This run uses the IHP SG13G2 PDK with a modified .lib file. The gates' delay, capacitance and power values were changed, so the results differ from those of the original IHP SG13G2. The other PDK files (.lef, .gds, wire RC) are unchanged.

File: src/rtl/nes_dma_pkg.sv
// Shared types and constants for the CPU-side sprite DMA engine.
package nes_dma_pkg;

  // Transfer sequencer states.
  typedef enum logic [2:0] {
    IDLE  = 3'd0,
    HALT  = 3'd1,
    ALIGN = 3'd2,
    READ  = 3'd3,
    WRITE = 3'd4
  } dma_state_t;

  // PPU register index of OAMDATA ($2004).
  localparam logic [2:0]  PPU_OAMDATA_IDX  = 3'd4;

  // CPU address of the DMA trigger register.
  localparam logic [15:0] DMA_TRIGGER_ADDR = 16'h4014;

endpackage

File: src/rtl/oam_dma.sv
// Sprite DMA engine: a CPU write to $4014 halts the CPU and copies one
// page of CPU memory into sprite OAM, one byte per get/put cycle pair,
// through the PPU OAMDATA register.
module oam_dma
  import nes_dma_pkg::*;
#(
  parameter logic [2:0]  OAMDATA_IDX = PPU_OAMDATA_IDX,
  parameter int unsigned DMA_LEN     = 256
) (
  input  logic        clk,
  input  logic        reset,
  input  logic        cpu_ce,
  input  logic        dma_reg_cs,
  input  logic [7:0]  cpu_wr_data,
  output logic        cpu_rdy,
  output logic [15:0] mem_addr,
  output logic        mem_rd,
  input  logic [7:0]  mem_data_in,
  output logic        ppu_reg_cs,
  output logic        ppu_reg_we,
  output logic [2:0]  ppu_reg_addr,
  output logic [7:0]  ppu_data_out,
  output logic        dma_busy,
  output logic        dma_done
);

  // Index of the final byte; the compare against it ends the transfer,
  // so idx never wraps inside a transfer.
  localparam logic [7:0] LAST_IDX = 8'(DMA_LEN - 1);

  dma_state_t state_q;
  logic [7:0] page_q;
  logic [7:0] idx_q;
  logic       parity_q;
  logic       done_q;

  // Get/put parity: toggles on every CPU cycle, idle or not; 0 = get.
  always_ff @(posedge clk or negedge reset) begin
    if (!reset) begin
      parity_q <= 1'b0;
    end else if (cpu_ce) begin
      // NOTE: sequential state is always assigned with <= so every flop
      // samples pre-edge values regardless of statement order.
      parity_q <= ~parity_q;
    end
  end

  // Transfer sequencer: page/index registers and the one-cycle done pulse.
  always_ff @(posedge clk or negedge reset) begin
    if (!reset) begin
      state_q <= IDLE;
      page_q  <= 8'h00;
      idx_q   <= 8'h00;
      done_q  <= 1'b0;
    end else if (cpu_ce) begin
      done_q <= 1'b0;
      unique case (state_q)
        IDLE: begin
          if (dma_reg_cs) begin
            page_q  <= cpu_wr_data;
            idx_q   <= 8'h00;
            state_q <= HALT;
          end
        end
        HALT: begin
          // Reads must land on get cycles; the next cycle's parity is the
          // inverse of the current one.
          state_q <= parity_q ? READ : ALIGN;
        end
        ALIGN: begin
          state_q <= READ;
        end
        READ: begin
          state_q <= WRITE;
        end
        WRITE: begin
          if (idx_q == LAST_IDX) begin
            state_q <= IDLE;
            done_q  <= 1'b1;
          end else begin
            idx_q   <= idx_q + 8'd1;
            state_q <= READ;
          end
        end
        default: begin
          state_q <= IDLE;
        end
      endcase
    end
  end

  // Status: the CPU is held off for the whole transfer.
  assign cpu_rdy  = (state_q == IDLE);
  assign dma_busy = (state_q != IDLE);
  assign dma_done = done_q;

  // Memory side: the page never carries, so $FF reads stay in $FF00-$FFFF.
  assign mem_addr = {page_q, idx_q};
  assign mem_rd   = cpu_ce && (state_q == READ);

  // PPU side: strobes last only for the enabled clock; the data path is
  // the synchronous RAM output passed straight through during WRITE.
  assign ppu_reg_cs   = cpu_ce && (state_q == WRITE);
  assign ppu_reg_we   = cpu_ce && (state_q == WRITE);
  assign ppu_reg_addr = (state_q == WRITE) ? OAMDATA_IDX : 3'd0;
  assign ppu_data_out = (state_q == WRITE) ? mem_data_in : 8'h00;

endmodule
File: config.mk
export PLATFORM = ihp-sg13g2
export DESIGN_NAME = oam_dma
export DESIGN_NICKNAME = d
export VERILOG_FILES = /design/src/rtl/nes_dma_pkg.sv /design/src/rtl/oam_dma.sv
export SDC_FILE = /design/constraint.sdc
export NUM_CORES = 1
export LEC_CHECK = 0
export BUFFER_PORTS_ARGS = -buffer_cell sg13g2_buf_2
export CAP_MARGIN = 20
export CORE_ASPECT_RATIO = 1.1
export CORE_UTILIZATION = 40
export CTS_CLUSTER_SIZE = 7
export DETAILED_ROUTE_END_ITERATION = 10
export LIB_FILES = /design/modified/sg13g2_stdcell_typ_1p20V_25C.lib
export PLACE_DENSITY = 0.69
export RECOVER_POWER = 100
export SYNTH_ARGS = -nofsm -noshare
export SYNTH_HDL_FRONTEND = slang
export SYNTH_SLANG_ARGS = --single-unit
export TNS_END_PERCENT = 5
File: constraint.sdc
create_clock -name clk -period 1.6 [get_ports clk]
set_clock_uncertainty 0.05 [all_clocks]
set_input_delay 0.48 -clock clk [delete_from_list [all_inputs] [get_ports clk]]
set_output_delay 0.48 -clock clk [all_outputs]
set_load 0.05 [all_outputs]
File: ihp-sg13g2_excerpts/config.mk
# From ihp-sg13g2/config.mk (excerpt)
# A value set with ?= is a default, which the design's own settings replace.
export DONT_USE_CELLS += \
sg13g2_lgcp_1 \
sg13g2_sighold \
sg13g2_slgcp_1 \
sg13g2_dfrbp_2
export IO_PLACER_V ?= Metal2
export IO_PLACER_H ?= Metal3
export MIN_ROUTING_LAYER    ?= Metal2
export MAX_ROUTING_LAYER    ?= Metal5
File: ihp-sg13g2_excerpts/tech.lef
# From ihp-sg13g2/lef/sg13g2_tech.lef (excerpt)
LAYER Metal1
  TYPE ROUTING ;
  DIRECTION HORIZONTAL ;
  PITCH 0.42 ;
  WIDTH 0.16 ;
END Metal1
LAYER Metal2
  TYPE ROUTING ;
  DIRECTION VERTICAL ;
  PITCH 0.48 ;
  WIDTH 0.20 ;
END Metal2
LAYER Metal3
  TYPE ROUTING ;
  DIRECTION HORIZONTAL ;
  PITCH 0.42 ;
  WIDTH 0.20 ;
END Metal3
LAYER Metal4
  TYPE ROUTING ;
  DIRECTION VERTICAL ;
  PITCH 0.48 ;
  WIDTH 0.20 ;
END Metal4
LAYER Metal5
  TYPE ROUTING ;
  DIRECTION HORIZONTAL ;
  PITCH 0.42 ;
  WIDTH 0.20 ;
END Metal5
# From ihp-sg13g2/lef/sg13g2_stdcell.lef (excerpt)
SITE CoreSite
  CLASS CORE ;
  SIZE 0.48 BY 3.78 ;
END CoreSite
File: ihp-sg13g2_excerpts/setRC.tcl
# From ihp-sg13g2/setRC.tcl (excerpt)
# Resistance in kohm and capacitance in pF, per um of wire. Final timing uses extracted values instead.
set_layer_rc -layer Metal2 -resistance 2.53519E-03 -capacitance 1.69121E-04
set_layer_rc -layer Metal3 -resistance 1.54329E-03 -capacitance 1.82832E-04
set_layer_rc -layer Metal4 -resistance 6.31424E-04 -capacitance 1.66454E-04
set_layer_rc -layer Metal5 -resistance 6.84051E-04 -capacitance 8.57431E-05
set_wire_rc -signal -resistance 2.07259E-03 -capacitance 1.73072E-04
set_wire_rc -clock -resistance 2.48603E-03 -capacitance 1.44812E-04
File: ihp-sg13g2_excerpts/modified/cells.lib
/* modified .lib: these are not the original PDK's values */
/* An excerpt, not the whole library; the values are the modified ones that the flow read. It holds,
   for a selection of cell families, the type with the most instances after synthesis of the first
   run. Some cells of the worst setup path after synthesis of the first run are included. Delay
   tables are given for some arcs of that path, cut to the rows and columns near its slews and
   loads. The other tables are samples, cut to their first index points. Other cells, attributes and
   tables are omitted. */
/* /design/modified/sg13g2_stdcell_typ_1p20V_25C.lib (modified) */
library (sg13g2_stdcell_typ_1p20V_25C) {
  delay_model : table_lookup;
  capacitive_load_unit (1,pf);
  leakage_power_unit : "1pW";
  time_unit : "1ns";
  voltage_unit : "1V";
  nom_voltage : 1.2;
  power_lut_template (POWER_7x7ds1) {
    variable_1 : input_transition_time;
    variable_2 : total_output_net_capacitance;
  }
  lu_table_template (TIMING_DELAY_7x7ds1) {
    variable_1 : input_net_transition;
    variable_2 : total_output_net_capacitance;
  }
  power_lut_template (passive_POWER_7x1ds1) {
    variable_1 : input_transition_time;
  }
  cell (sg13g2_a21oi_1) {
    area : 9.072;
    cell_leakage_power : 220.941;
    pin (Y) {
      direction : "output";
      function : "!((A1*A2)+B1)";
      timing () {
        related_pin : "A1";
        timing_sense : negative_unate;
        timing_type : combinational;
        cell_rise (TIMING_DELAY_7x7ds1) {
          index_1 ("0.0186, 0.0966, 0.174");
          index_2 ("0.001, 0.0234");
          values ( \
            "0.0473793, 0.18049", \
            "0.0733743, 0.213274", \
            "0.087604, 0.240837" \
          );
        }
      }
    }
    pin (A1) {
      direction : "input";
      capacitance : 0.00331531;
      rise_capacitance : 0.00328451;
      fall_capacitance : 0.00334611;
    }
    pin (A2) {
      direction : "input";
      capacitance : 0.00335444;
      rise_capacitance : 0.0034054;
      fall_capacitance : 0.00330348;
    }
    pin (B1) {
      direction : "input";
      capacitance : 0.00316612;
      rise_capacitance : 0.00324368;
      fall_capacitance : 0.00308857;
    }
  }
  cell (sg13g2_and2_1) {
    area : 9.072;
    cell_leakage_power : 211.919;
    pin (X) {
      direction : "output";
      function : "(A*B)";
      timing () {
        related_pin : "A";
        timing_sense : positive_unate;
        timing_type : combinational;
        cell_rise (TIMING_DELAY_7x7ds1) {
          index_1 ("0.0186, 0.0966");
          index_2 ("0.001, 0.0234");
          values ( \
            "0.0888387, 0.18101", \
            "0.131973, 0.225448" \
          );
        }
      }
      internal_power () {
        related_pin : "B";
        rise_power (POWER_7x7ds1) {
          index_1 ("0.0186, 0.0966");
          index_2 ("0.001, 0.0234, 0.039");
          values ( \
            "0.00929715, 0.00977599, 0.00977879", \
            "0.00900383, 0.00943248, 0.00954709" \
          );
        }
      }
    }
    pin (A) {
      direction : "input";
      capacitance : 0.00350873;
      rise_capacitance : 0.00351123;
      fall_capacitance : 0.00350622;
    }
    pin (B) {
      direction : "input";
      capacitance : 0.00349985;
      rise_capacitance : 0.00357351;
      fall_capacitance : 0.00342618;
    }
  }
  cell (sg13g2_buf_1) {
    area : 7.2576;
    cell_leakage_power : 196.364;
    pin (X) {
      direction : "output";
      function : "A";
      timing () {
        related_pin : "A";
        timing_sense : positive_unate;
        timing_type : combinational;
        cell_fall (TIMING_DELAY_7x7ds1) {
          index_1 ("0.0186, 0.0966");
          index_2 ("0.001, 0.0234");
          values ( \
            "0.0679808, 0.139179", \
            "0.110271, 0.183355" \
          );
        }
      }
    }
    pin (A) {
      direction : "input";
      capacitance : 0.00321401;
      rise_capacitance : 0.00325568;
      fall_capacitance : 0.00317235;
    }
  }
  cell (sg13g2_dfrbpq_1) {
    area : 48.9888;
    cell_leakage_power : 546.252;
    pin (Q) {
      direction : "output";
      function : "IQ";
      timing () {
        related_pin : "CLK";
        timing_sense : non_unate;
        timing_type : rising_edge;
        cell_fall (TIMING_DELAY_7x7ds1) {
          index_1 ("0.0186, 0.0966");
          index_2 ("0.0234, 0.039, 0.0648");
          values ( \
            "0.207027, 0.241294, 0.29785", \
            "0.244384, 0.278787, 0.335314" \
          );
        }
      }
    }
    pin (CLK) {
      direction : "input";
      capacitance : 0.00279738;
      rise_capacitance : 0.00299904;
      fall_capacitance : 0.0025621;
      internal_power () {
        rise_power (passive_POWER_7x1ds1) {
          index_1 ("0.0186, 0.0966");
          values ( \
            "0.0106049, 0.0102341" \
          );
        }
      }
    }
    pin (D) {
      direction : "input";
      capacitance : 0.00143382;
      rise_capacitance : 0.00142363;
      fall_capacitance : 0.00144402;
    }
    pin (RESET_B) {
      direction : "input";
      capacitance : 0.00513753;
      rise_capacitance : 0.00514756;
      fall_capacitance : 0.00512916;
    }
    ff (IQ,IQN) {
      clear : "RESET_B'";
      clocked_on : "CLK";
      next_state : "D";
    }
  }
  cell (sg13g2_inv_1) {
    area : 5.4432;
    cell_leakage_power : 94.5048;
    pin (Y) {
      direction : "output";
      function : "!(A)";
      timing () {
        related_pin : "A";
        timing_sense : negative_unate;
        timing_type : combinational;
        cell_fall (TIMING_DELAY_7x7ds1) {
          index_1 ("0.3294, 0.6408");
          index_2 ("0.0234, 0.039, 0.0648");
          values ( \
            "0.340771, 0.436729, 0.56658", \
            "0.467195, 0.597213, 0.768892" \
          );
        }
      }
    }
    pin (A) {
      direction : "input";
      capacitance : 0.00312552;
      rise_capacitance : 0.00318193;
      fall_capacitance : 0.00306912;
    }
  }
  cell (sg13g2_mux2_1) {
    area : 18.144;
    cell_leakage_power : 258.656;
    pin (X) {
      direction : "output";
      function : "(!S*A0)+(S*A1)";
      timing () {
        related_pin : "A0";
        timing_sense : positive_unate;
        timing_type : combinational;
        cell_rise (TIMING_DELAY_7x7ds1) {
          index_1 ("0.0186, 0.0966, 0.174");
          index_2 ("0.001, 0.0234");
          values ( \
            "0.101869, 0.192928", \
            "0.147661, 0.239148", \
            "0.178822, 0.271461" \
          );
        }
      }
      internal_power () {
        related_pin : "S";
        rise_power (POWER_7x7ds1) {
          index_1 ("0.0186, 0.0966, 0.174");
          index_2 ("0.001, 0.0234, 0.039");
          values ( \
            "0.0112552, 0.0117271, 0.0117612", \
            "0.0111419, 0.0115899, 0.0116624", \
            "0.0111032, 0.0114635, 0.0115398" \
          );
        }
      }
    }
    pin (A0) {
      direction : "input";
      capacitance : 0.00294738;
      rise_capacitance : 0.00299239;
      fall_capacitance : 0.00290236;
    }
    pin (A1) {
      direction : "input";
      capacitance : 0.00305769;
      rise_capacitance : 0.00310251;
      fall_capacitance : 0.00301286;
    }
    pin (S) {
      direction : "input";
      capacitance : 0.00535333;
      rise_capacitance : 0.00540239;
      fall_capacitance : 0.00530427;
    }
  }
  cell (sg13g2_nand2_1) {
    area : 7.2576;
    cell_leakage_power : 110.494;
    pin (Y) {
      direction : "output";
      function : "!(A*B)";
      timing () {
        related_pin : "A";
        timing_sense : negative_unate;
        timing_type : combinational;
        cell_rise (TIMING_DELAY_7x7ds1) {
          index_1 ("0.0186, 0.0966, 0.174");
          index_2 ("0.001, 0.0234");
          values ( \
            "0.0247626, 0.0946777", \
            "0.0476391, 0.141169", \
            "0.0590554, 0.178006" \
          );
        }
      }
    }
    pin (A) {
      direction : "input";
      capacitance : 0.00389601;
      rise_capacitance : 0.00395231;
      fall_capacitance : 0.0038397;
    }
    pin (B) {
      direction : "input";
      capacitance : 0.00402046;
      rise_capacitance : 0.00417964;
      fall_capacitance : 0.00386127;
    }
  }
  cell (sg13g2_nor2_1) {
    area : 7.2576;
    cell_leakage_power : 77.9481;
    pin (Y) {
      direction : "output";
      function : "!(A+B)";
      timing () {
        related_pin : "B";
        timing_sense : negative_unate;
        timing_type : combinational;
        cell_rise (TIMING_DELAY_7x7ds1) {
          index_1 ("0.0186, 0.0966");
          index_2 ("0.0234, 0.039, 0.0648");
          values ( \
            "0.166205, 0.255397, 0.402121", \
            "0.201156, 0.290447, 0.437736" \
          );
        }
      }
    }
    pin (A) {
      direction : "input";
      capacitance : 0.00346638;
      rise_capacitance : 0.00343389;
      fall_capacitance : 0.00349887;
    }
    pin (B) {
      direction : "input";
      capacitance : 0.00332773;
      rise_capacitance : 0.00341176;
      fall_capacitance : 0.00324369;
    }
  }
  cell (sg13g2_o21ai_1) {
    area : 9.072;
    cell_leakage_power : 212.755;
    pin (Y) {
      direction : "output";
      function : "!((A1+A2)*B1)";
      timing () {
        related_pin : "A1";
        timing_sense : negative_unate;
        timing_type : combinational;
        cell_rise (TIMING_DELAY_7x7ds1) {
          index_1 ("0.0186, 0.0966, 0.174");
          index_2 ("0.001, 0.0234");
          values ( \
            "0.0721888, 0.241517", \
            "0.102976, 0.276515", \
            "0.122995, 0.306466" \
          );
        }
      }
    }
    pin (A1) {
      direction : "input";
      capacitance : 0.00380985;
      rise_capacitance : 0.00391452;
      fall_capacitance : 0.00370518;
    }
    pin (A2) {
      direction : "input";
      capacitance : 0.00377488;
      rise_capacitance : 0.00398612;
      fall_capacitance : 0.00356364;
    }
    pin (B1) {
      direction : "input";
      capacitance : 0.00362688;
      rise_capacitance : 0.00372857;
      fall_capacitance : 0.00352519;
    }
  }
  cell (sg13g2_or2_1) {
    area : 9.072;
    cell_leakage_power : 122.938;
    pin (X) {
      direction : "output";
      function : "(A+B)";
      timing () {
        related_pin : "A";
        timing_sense : positive_unate;
        timing_type : combinational;
        cell_fall (TIMING_DELAY_7x7ds1) {
          index_1 ("0.0186, 0.0966");
          index_2 ("0.001, 0.0234, 0.039");
          values ( \
            "0.0899465, 0.152655, 0.187602", \
            "0.118425, 0.181931, 0.216909" \
          );
        }
      }
    }
    pin (A) {
      direction : "input";
      capacitance : 0.00261688;
      rise_capacitance : 0.00260686;
      fall_capacitance : 0.00262688;
    }
    pin (B) {
      direction : "input";
      capacitance : 0.00243495;
      rise_capacitance : 0.0024899;
      fall_capacitance : 0.00237999;
    }
  }
  cell (sg13g2_tielo) {
    area : 7.2576;
    cell_leakage_power : 99.4986;
    pin (L_LO) {
      direction : "output";
      function : "0";
    }
  }
  cell (sg13g2_xor2_1) {
    area : 14.5152;
    cell_leakage_power : 177.424;
    pin (X) {
      direction : "output";
      function : "(A^B)";
      timing () {
        related_pin : "A";
        timing_sense : non_unate;
        timing_type : combinational;
        cell_rise (TIMING_DELAY_7x7ds1) {
          index_1 ("0.0186, 0.0966, 0.174");
          index_2 ("0.001, 0.0234");
          values ( \
            "0.0892638, 0.289814", \
            "0.132756, 0.340126", \
            "0.159372, 0.382478" \
          );
        }
      }
    }
    pin (A) {
      direction : "input";
      capacitance : 0.00626234;
      rise_capacitance : 0.00633688;
      fall_capacitance : 0.0061878;
    }
    pin (B) {
      direction : "input";
      capacitance : 0.00559781;
      rise_capacitance : 0.00568628;
      fall_capacitance : 0.00550935;
    }
  }
}
The following results are with the modified .lib, not the original.
---- Word-level counts from Yosys, hierarchy flattened ----
Cells that the tools add are included.
Widths: inputs -> output; s select.
storage, ports and cells
  register bits ........................... 21
  input bits .............................. 20
  output and inout bits ................... 33
cells by class
  eq/ne operators ......................... 7
  bitwise gates (word level) .............. 1
  add/sub/neg operators ................... 1
  reductions and logical operators ........ 8
  muxes and demuxes ....................... 11
operators with widths
  kind                 count
  $mux 8               3
  $pmux 8 s2           1
  $pmux 3 s5           1
  $add 8x1->8 const B  1
  $eq 8x8->1 const B   1
  $eq 3x2->1 const B   2
  $mux 3               2
  $ne 2x2->1 const B   2
  $reduce_and 4->1     1
  $eq 3x1->1 const B   1
  $eq 3x3->1 const B   1
  $logic_not 3->1      1
  $mux 1               3
  $reduce_and 3->1     1
  $reduce_bool 3->1    1
  $logic_and 1x1->1    2
  $mux 2               1
  $reduce_and 2->1     1
  $reduce_bool 2->1    1
  $not 1->1            1

---- Logic depth before layout (Yosys ltp) ----
Gate-level depths: netlist of the first run.
  depth after elaboration ................. 3
  gate-level depth with buffers ........... 6
  gate-level depth less buffers ........... 5

---- Worst setup path before layout of the first run ----
Ideal clock, no wire load.
  kind .................................... register -> output
  start ................................... register state_q[1]
  end ..................................... output port dma_busy
  buffers on the path ..................... 1
  arrival time ............................ 1386 ps
  stages on the path, launching flop included .. 5
  data required time ...................... 1070 ps
  path slack .............................. -316 ps
  cells stage by stage .................... dfrbpq_1 -> or2_1 -> buf_1 -> nor2_1 -> inv_1
between the ends
  longest elaborated chain between the ends .. 1
RTL lines
  element                 RTL line       source
  start, declared         oam_dma.sv:31  dma_state_t state_q;
  start signal, assigned  oam_dma.sv:68  state_q <= parity_q ? READ : ALIGN;
  $reduce_bool 3->1       oam_dma.sv:94  assign dma_busy = (state_q != IDLE);
  end, declared           oam_dma.sv:23  output logic dma_busy,
Every way passes these cells.

---- Final worst setup path of the first run ----
  start ................................... register state_q[0]
  end ..................................... output port ppu_data_out[2]
between the ends
  longest elaborated chain between the ends .. 2
RTL lines
  element        RTL line        source
  $eq 3x3->1     oam_dma.sv:106  assign ppu_data_out = (state_q == WRITE) ? mem_data_in : 8'h00;
  $mux 8         oam_dma.sv:106
  end, declared  oam_dma.sv:22   output logic [7:0] ppu_data_out,
Every way passes these cells.

---- Use of the excerpt's cells after synthesis of the first run ----
instances and area
  cell type         count  area of all instances (um2)
  dfrbpq_1          21     1028.8
  and2_1            10     90.7
  mux2_1            9      163.3
  a21oi_1           9      81.6
  o21ai_1           9      81.6
  nand2_1           7      50.8
  nor2_1            7      50.8
  buf_1             4      29.0
  inv_1             4      21.8
  or2_1             2      18.1
  xor2_1            1      14.5
  tielo             1      7.3
  other types (16)  31     357.4
  all cells         115    1995.8

---- Slew, load and delay along the worst setup path after synthesis of the first run ----
Ideal clock, no wire load.
start of the path
  kind .................................... register -> output
  clock arrival at the launching flip-flop .. 0.0000 ns
arc by arc
  cell type  arc       edges         slew at the input (ns)  load capacitance (pF)  arc delay (ns)  output arrival (ns)
  dfrbpq_1   CLK -> Q  rise -> fall  0.0000                  0.0277                 0.2075          0.2075
  or2_1      A -> X    fall -> fall  0.0905                  0.0032                 0.1224          0.3299
  buf_1      A -> X    fall -> fall  0.0288                  0.0194                 0.1321          0.4620
  nor2_1     B -> Y    fall -> rise  0.0879                  0.0532                 0.3675          0.8295
  inv_1      A -> Y    rise -> fall  0.4422                  0.0500                 0.5567          1.3862
end of the path
  arrival time ............................ 1.3862 ns
  data required time ...................... 1.0700 ns
  path slack .............................. -0.3162 ns

The following results are with the modified .lib, not the original.
==> flow_summary.toml, run 1 <==
[power]
vdd_ir_drop_max_uv = 5130
total_power_w = 0.00225
leakagePower_nw = 233
p_per_area_nw_per_um2 = 787

[run]
drv_cap = 0

[sta]
rsz0062_at_grt = "yes"
fmax_ghz = 0.603
fin_crit_ps = 1660
drv_fanout = 0
maxSlewViolCount = 0
finalCritPeriodShare_pct = 104
final-setup-viol-count = 12
worst_slew_pin_slew_ps = 396
fin_setup_tns_ps = -627
hold_viol = 0
fin_ws_ps = -59.7
whs_ps = 285
relSlewSlack_pct = 84.2

[clock_tree]
clkLatencyLatePin_ps = 260
cts_made_buffers = 5
htree_levels = 2
clockRootBuffer = "buf_4"
clk_pin_slew_ps = 60
cts_tree = "done"
cts_buffer_depth = 2
cts.sinks = 21
postCtsHoldBufs = 0

[floorplan]
io_pins = 53
die_w_um = 102
nWellTaps = 0
initial_utilization_pct = 41.7
core_um2 = 4790
die_h_um = 109
dieArea_um2 = 11200
fp-row-count = 19

[route]
highest_layer = "Metal4"
first_pass_iters = 4
route.detailed.drc = 0
ant_nets = 0
wl_metal2_um = 2980
metal3_length_um = 1620
vias_per_cell = 5.69
drt_iter0_markers = 107
wl_metal4_um = 75
wl_per_cell_um = 24.7
totalWireLength_um = 4680
vias = 1075

[synthesis]
syn_inst = 115
ys_warn_count = 1
synth_cell_type_count = 28
synth_area_um2 = 2000
ys_seq_area_share_pct = 51.5
synth.avg_cell_area_um2 = 17.4
ys_ff_latch = 21

[place]
dp_hpwl_um = 3660
gp_congestion = 0.498
dp_cells = 179
io_buffers = 50

[worst_hold_path]
hp-class = "flip-flop to flip-flop"

[worst_setup_path]
end_kind = "output pin"
path_buf_inv = 3
cp_common_cell = "buf_8"
cp.required_ps = 1070
critPathSlowestCell = "dfrbpq_2"
path_max_fanout = 8
cpPeakStageDelay_ps = 200
crit_type = "flip-flop to output pin"
cp.arrival_ps = 1130
worst_setup_path_start_kind = "flip-flop"
crit_family = "simple AND/OR/NAND/NOR gates"
path_cells = "nor2_2, nand2_2, inv_4, buf_8, and2_2, buf_8"

[cells_and_area]
fin_cells = 189
final_nets = 208
fill_cells = 269
num_antenna_cells = 0
layout_commonest_cell = "buf_1"
layout-drive-gt1-share_pct = 32.8
areaGrowthSynthToFinish_pct = 43.4
final_cell_mix = "buf_1, buf_2, dfrbpq_1, buf_8"

[run_status]
violations = "setup timing"
status = "finished with violations"

[global_routing]
grt_max_degree = 9
globalRouteTotalUtil_pct = 5.89
overflow = 0
antenna_found_initial = 0
grt_pass1_vias = 1082
grt_pass1_wl_um = 7160
-- synthesized netlist by cell type --
| cell | count | area (µm²) |
|---|---|---|
| nand4_1 | 3 | 32.7 |
| nor2_2 | 1 | 10.9 |
| nor2b_1 | 1 | 9.07 |
| and3_1 | 5 | 63.5 |
| nand3b_1 | 1 | 12.7 |
| nand2_1 | 7 | 50.8 |
| nor3_1 | 1 | 9.07 |
| tielo | 1 | 7.26 |
| buf_1 | 4 | 29.0 |
| nor4_1 | 2 | 21.8 |
| buf_8 | 1 | 23.6 |
| o21ai_1 | 9 | 81.6 |
| a21oi_1 | 9 | 81.6 |
| nor3_2 | 1 | 16.3 |
| inv_1 | 4 | 21.8 |
| nor2_1 | 7 | 50.8 |
| or2_1 | 2 | 18.1 |
| nand2b_1 | 1 | 9.07 |
| a22oi_1 | 2 | 21.7 |
| buf_2 | 1 | 9.07 |
| nand3_1 | 5 | 45.4 |
| and2_2 | 2 | 21.8 |
| dfrbpq_1 | 21 | 1030 |
| mux2_1 | 9 | 163 |
| and2_1 | 10 | 90.7 |
| a21o_1 | 3 | 38.1 |
| xor2_1 | 1 | 14.5 |
| or3_1 | 1 | 12.7 |
-- layer usage --
layer,vias to the layer above,track usage (%)
Metal2,487,18.0
Metal1,563,-
Metal4,0,0
Metal3,25,7.08
Metal5,-,0
-- repair_timing --
action	in CTS	in global routing
pin swaps	6	6
setup buffers	1	1
gates resized for setup	39	1
endpoints found under the setup margin	14	14
cloned	0	0
-- report_power, final --
part           total, W  internal [W]  switching (W)
sequential      0.00102      0.000929      0.0000878
clock          0.000231      0.000105       0.000126
combinational   0.00100      0.000365       0.000638
-- sequential cells by signal, indices dropped and copies added, names as in the netlist --
name / count
state_q: 3
idx_q: 8
parity_q: 1
page_q: 8
dma_done: 1
-- path summary, 6_finish.rpt --
check / startpoint / to / slack [ps] / cells after the start
setup reg to reg: idx_q[1]$_DFFE_PN0P_ / idx_q[0]$_DFFE_PN0P_ / 110 / 4
min in group asynchronous: reset / state_q[0]$_DFFE_PN0P_ / 520 / 1
hold / removal: dma_done$_DFFE_PN0P_ / dma_done$_DFFE_PN0P_ / 290 / 1
max in group asynchronous: reset / idx_q[4]$_DFFE_PN0P_ / 560 / 2
hold reg to reg: dma_done$_DFFE_PN0P_ / dma_done$_DFFE_PN0P_ / 290 / 1
setup / recovery: state_q[0]$_DFFE_PN0P_ / ppu_data_out[2] / -60 / 6
-- worst register-to-register path: stages (launching register included) --
cell	delay [ps]
dfrbpq_1	270
and2_1	280
nand4_1	410
o21ai_1	200
mux2_1	170
-- cell families (layout without fill, tap and decap cells) --
kind of cell,after synthesis,after routing,synth area share [%]
xor+xnor,1,1,0.727
flops,21,21,51.5
simple gates,50,50,23.8
buf+inv,10,83,4.18
other cells,1,2,0.364
compound gates,23,23,11.2
mux,9,9,8.18
-- final cells by class --
| class | instances | area, µm² | share of cell area (%) |
|---|---|---|---|
| flip-flops and latches | 21 | 1030 | 36.1 |
| multi-input cells | 83 | 900 | 31.5 |
| repair buffers | 71 | 787 | 27.5 |
| clock buffers | 5 | 72.6 | 2.54 |
| inverters | 4 | 38.1 | 1.33 |
| clock inverters | 3 | 16.3 | 0.571 |
| tie cells | 2 | 14.5 | 0.507 |
-- stage by stage --
step                      cell area [µm²]  util, %  setup WS, ps
final                                2860     59.7         -59.7
after floorplan                      2030        -         -88.3
after global placement               2580     53.8         -65.8
after global routing                 2860     59.7          -134
after detailed placement             2580     53.8          -116
after CTS                            2900     60.5         -62.0
Note: power is estimated with default switching activity, not from simulation.
==> inputs of run 2 (changes only) <==
CORE_UTILIZATION = 45   (was 40)
PLACE_DENSITY = 0.73   (was 0.69)
The following results are with the modified .lib, not the original.
==> run 2 against run 1 <==
  * Final area fell by 1.1%
  * Largest power group unchanged
  * Maximum frequency fell by 2.5%
  * The run still ends with setup timing unresolved
  * Global-route usage rose by 1.2 points
  * Register-to-register slack got worse by 40 ps
==> flow_summary.toml, run 2 (synthesized netlist as in run 1, its figures left out) <==
[run_status]
status = "finished with violations"
violations = "setup timing"

[worst_setup_path]
critPathSlowestCell = "and3_1"
ff2ff_path_depth = 6
end_kind = "output pin"
path_cells = "buf_1, inv_2, nor2_2, and3_1, buf_8"
path_max_fanout = 3
crit_type = "primary input to output pin"
r2r_start = "state_q[1]$_DFFE_PN0P_"
cp.arrival_ps = 1170
worst_setup_path_start_kind = "primary input"
cpPeakStageDelay_ps = 240
cp.required_ps = 1070
crit_start = "cpu_ce"

[run]
drv_cap = 0

[global_routing]
grt_pass1_wl_um = 7800
globalRouteTotalUtil_pct = 7.08
overflow = 0
grt_max_degree = 9
antenna_found_initial = 0
grt_pass1_vias = 1086

[floorplan]
nWellTaps = 0
initial_utilization_pct = 46.6
core_um2 = 4280
die_w_um = 98.5
fp-row-count = 18
io_pins = 53
dieArea_um2 = 10300
die_h_um = 105

[worst_hold_path]
hold_depth = 1
hold_start = "parity_q$_DFFE_PN0P_"
hp-class = "flip-flop to flip-flop"

[place]
gp_congestion = 0.482
io_buffers = 50
post-place-ws_ps = -99.7
dp_hpwl_um = 3820

[route]
vias = 1096
wl_metal4_um = 142
drt_iter0_markers = 90
vias_per_cell = 5.80
wl_metal2_um = 3030
wl_per_cell_um = 26.4
ant_nets = 0
first_pass_iters = 4
totalWireLength_um = 4980
route.detailed.drc = 0
metal3_length_um = 1810

[clock_tree]
clk_pin_slew_ps = 100
cts.sinks = 21
cts_made_buffers = 5
clockRootBuffer = "buf_2"
cts_buffer_depth = 2
postCtsHoldBufs = 0
clkLatencyLatePin_ps = 290
htree_levels = 2
cts_tree = "done"

[sta]
rsz0062_at_grt = "yes"
maxSlewViolCount = 0
fin_crit_ps = 1700
fmax_ghz = 0.587
final-setup-viol-count = 13
relSlewSlack_pct = 87.5
hold_viol = 0
worst_slew_pin_slew_ps = 313
whs_ps = 285
fin_setup_tns_ps = -909
fin_ws_ps = -103
finalCritPeriodShare_pct = 106
drv_fanout = 0

[cells_and_area]
final_nets = 208
reg.largest.list = "idx_q: 8 flops, page_q: 8 flops, state_q: 3 flops"
areaGrowthSynthToFinish_pct = 41.7
final_cell_mix = "buf_1, buf_2, dfrbpq_1, buf_8"
num_antenna_cells = 0
layout-drive-gt1-share_pct = 32.3
layout_commonest_cell = "buf_1"

[power]
leakagePower_nw = 181
vdd_ir_drop_max_uv = 4840
p_per_area_nw_per_um2 = 783
[run 2: cell count changes in the layout (fill, tap and decap cells not counted)]
cell,delta
nor3_2,-1
buf_4,-4
inv_4,-1
inv_2,+1
buf_2,+4
nor3_1,+1
[run 2: routing by layer]
| layer | part of all wire [%] | GRT usage [%] |
|---|---|---|
| Metal2 | 61 | 21.6 |
| Metal3 | 36 | 8.41 |
| Metal4 | 2.9 | 0 |
| Metal5 | 0 | 0 |
[run 2: worst paths after layout]
kind	endpoint	slack, ps
worst max-delay path	mem_rd	-100
worst min-delay path	parity_q$_DFFE_PN0P_	290
worst max register to register	page_q[1]$_DFFE_PN0P_	70
worst min register to register	parity_q$_DFFE_PN0P_	290
max in group asynchronous	page_q[6]$_DFFE_PN0P_	550
min in group asynchronous	parity_q$_DFFE_PN0P_	550
[run 2: where the power goes]
group          internal (W)  total [W]  switching, W
combinational      0.000370    0.00101      0.000637
sequential         0.000922    0.00103      0.000103
clock             0.0000589   0.000182      0.000123
[run 2: area by class of cell]
type	instances	area, µm²
Clock buffer	5	45.4
Clock inverter	3	16.3
Fill cell	230	1450
Inverter	4	34.5
Multi-Input combinational cell	83	893
Sequential cell	21	1030
Tie cell	2	14.5
Timing Repair Buffer	71	793
[run 2: critical path: cells and delay by family]
kind	cells	cell delay, ps
buf+inv	3	380
simple gates	2	310
[run 2: metrics by stage]
| step | instances | area [µm²] | total power [W] | utilization, % |
|---|---|---|---|---|
| final | 189 | 2830 | 0.00221 | 66.1 |
| after global placement | 179 | 2570 | 0.00195 | 60.2 |
| after CTS | 188 | 2860 | 0.00224 | 66.8 |
| after detailed placement | 179 | 2570 | 0.00198 | 60.2 |
| after global routing | 189 | 2830 | 0.00232 | 66.1 |
| after floorplan | 116 | 2030 | 0.00170 | - |
[run 2: repair_timing]
action	CTS	global route
gates resized for setup	37	3
pin swaps	12	0
setup buffers	1	1
setup endpoints to repair	14	14
==> inputs of run 3 (changes only) <==
ABC_AREA = 1   (was unset)
The following results are with the modified .lib, not the original.
==> run 3 against run 2 <==
  * The flow still finishes with violations (setup timing)
  * Area after synthesis up 1.2%
  * Critical path type is now flip-flop to output pin
  * Highest routed layer unchanged
  * Non-clock buffer count down 6
  * Die area up 0.77%
  * Combinational power up 14%
  * Clock power about the same
==> flow_summary.toml, run 3 <==
[route]
metal3_length_um = 2060
first_pass_iters = 4
highest_layer = "Metal4"
totalWireLength_um = 4670
wl_metal4_um = 91
ant_nets = 0
drt_iter0_markers = 71
wl_per_cell_um = 24.1
route.detailed.drc = 0
vias = 1038
vias_per_cell = 5.35
wl_metal2_um = 2520

[global_routing]
grt_pass1_wl_um = 7260
globalRouteTotalUtil_pct = 6.73
grt_pass1_vias = 1084
grt_max_degree = 9
overflow = 0
antenna_found_initial = 0

[synthesis]
ys.flop_type = "dfrbpq_1"
ys_ff_latch = 21
synth_commonest_cells = "dfrbpq_1, nor2_1, nor2b_1, nor3_1, inv_1"
synth_top_cell_by_area = "dfrbpq_1"
yosysTopAreaCellShare_pct = 50.9
syn_inst = 124
ys_warn_count = 1
synth_cell_type_count = 24
synth_area_um2 = 2020
synthTopCellsByArea = "dfrbpq_1, mux2_1, nor2_1"
ys_seq_area_share_pct = 50.9
synth.avg_cell_area_um2 = 16.3
yosysMostFrequentCell = "dfrbpq_1"

[sta]
maxSlewViolCount = 0
fin_ws_ps = -92.5
fin_crit_ps = 1690
rsz0062_at_grt = "yes"
worst_slew_pin_slew_ps = 321
fmax_ghz = 0.591
fin_setup_tns_ps = -469
drv_fanout = 0
hold_viol = 0
final-setup-viol-count = 10
relSlewSlack_pct = 87.2
finalCritPeriodShare_pct = 106

[cells_and_area]
num_antenna_cells = 0
final_cell_mix = "buf_2, buf_1, dfrbpq_1, nor2_1, nor3_1"
reg.largest.list = "idx_q: 8 flops, page_q: 8 flops, state_q: 3 flops"
areaGrowthSynthToFinish_pct = 37.4
layout-drive-gt1-share_pct = 33.5
fin_cells = 194
final_nets = 213
postLayoutCoreUtil_pct = 64.4
layout_commonest_cell = "buf_2"

[clock_tree]
postCtsHoldBufs = 0
cts_tree = "done"
clk_pin_slew_ps = 90
cts.sinks = 21
cts_buffer_depth = 2
clockRootBuffer = "buf_2"
htree_levels = 2
clkLatencyLatePin_ps = 290
cts_made_buffers = 5

[floorplan]
fp-row-count = 18
initial_utilization_pct = 46.8
dieArea_um2 = 10400
die_h_um = 105
die_w_um = 98.9
core_um2 = 4310
nWellTaps = 0
io_pins = 53

[worst_setup_path]
r2r_start = "state_q[1]$_DFFE_PN0P_"
cp.arrival_ps = 1160
rr_endpoint = "page_q[4]$_DFFE_PN0P_"
path_max_fanout = 8
worst_setup_path_start_kind = "flip-flop"
regToRegSetupSlack_ps = 90
end_kind = "output pin"
cp.required_ps = 1070
ff2ff_path_depth = 6
crit_type = "flip-flop to output pin"

[place]
dp_hpwl_um = 3700
post-place-ws_ps = 32.4
dp_cells = 179
io_buffers = 50
gp_congestion = 0.579

[power]
leakagePower_nw = 180
vdd_ir_drop_max_uv = 11500
p_per_area_nw_per_um2 = 899

[run_status]
status = "finished with violations"
violations = "setup timing"

[worst_hold_path]
hp-class = "flip-flop to flip-flop"
hold_start = "parity_q$_DFFE_PN0P_"
min_to = "parity_q$_DFFE_PN0P_"
hold_depth = 1

[run]
drv_cap = 0
==> run 3: area by class of cell <==
cell class / instances / area [µm²]
clock buffers: 5 / 45.4
clock inverters: 3 / 16.3
fillers: 241 / 1540
inverters: 14 / 87.1
multi-input cells: 84 / 885
flip-flops and latches: 21 / 1030
tie cells: 2 / 14.5
repair buffers: 65 / 691
==> run 3: repair_timing <==
action	in CTS	in global routing
setup buffers	7	0
endpoints found under the setup margin	12	14
resized for setup	29	1
pin swaps	2	2
==> run 3: stage by stage <==
stage / hold WS [ps] / area (µm²) / total power [W]
after CTS: 288 / 2830 / 0.00255
after global routing: 302 / 2770 / 0.00262
after floorplan: 240 / 2050 / 0.00196
after global placement: 260 / 2550 / 0.00225
after detailed placement: 263 / 2550 / 0.00228
final: 280 / 2770 / 0.00249
==> run 3: cell families (layout without fill, tap and decap cells) <==
kind of cell	Yosys count	after routing	synth area share (%)
flops	21	21	50.9
xor+xnor	1	1	0.719
simple gates	63	63	29.0
mux	8	8	7.19
other cells	1	2	0.359
buf+inv	18	87	5.57
compound gates	12	12	6.20
==> run 3: worst max path at each step <==
stage,depth (start not counted),slack [ps],from,end
6_report,5,-90,state_q[1]$_DFFE_PN0P_,ppu_data_out[4]
4_1_cts,5,-100,state_q[1]$_DFFE_PN0P_,ppu_reg_cs
3_5_place_dp,4,30,cpu_ce,mem_rd
2_1_floorplan,5,-110,state_q[1]$_DFFE_PN0P_,ppu_reg_we
3_3_place_gp,4,40,cpu_ce,mem_rd
5_1_grt,5,-180,state_q[1]$_DFFE_PN0P_,ppu_reg_we
==> run 3: per-layer routing <==
layer   GRT usage, %  up-vias
Metal1             -      559
Metal2          18.0      461
Metal3          9.88       18
Metal4             0        0
Metal5             0        -
==> run 3: where the power goes <==
| group | internal [W] | switching, W | total, W |
|---|---|---|---|
| logic | 0.000393 | 0.000760 | 0.00115 |
| registers | 0.00101 | 0.000155 | 0.00116 |
| clock network | 0.0000588 | 0.000121 | 0.000180 |
| total | 0.00146 | 0.00104 | 0.00249 |
==> run 3: worst max-delay path, stage by stage (launching register included) <==
cell and delay [ps]:
dfrbpq_2 220, nor2_2 70, nand2_2 120, buf_8 150, nor2b_1 100, buf_4 210
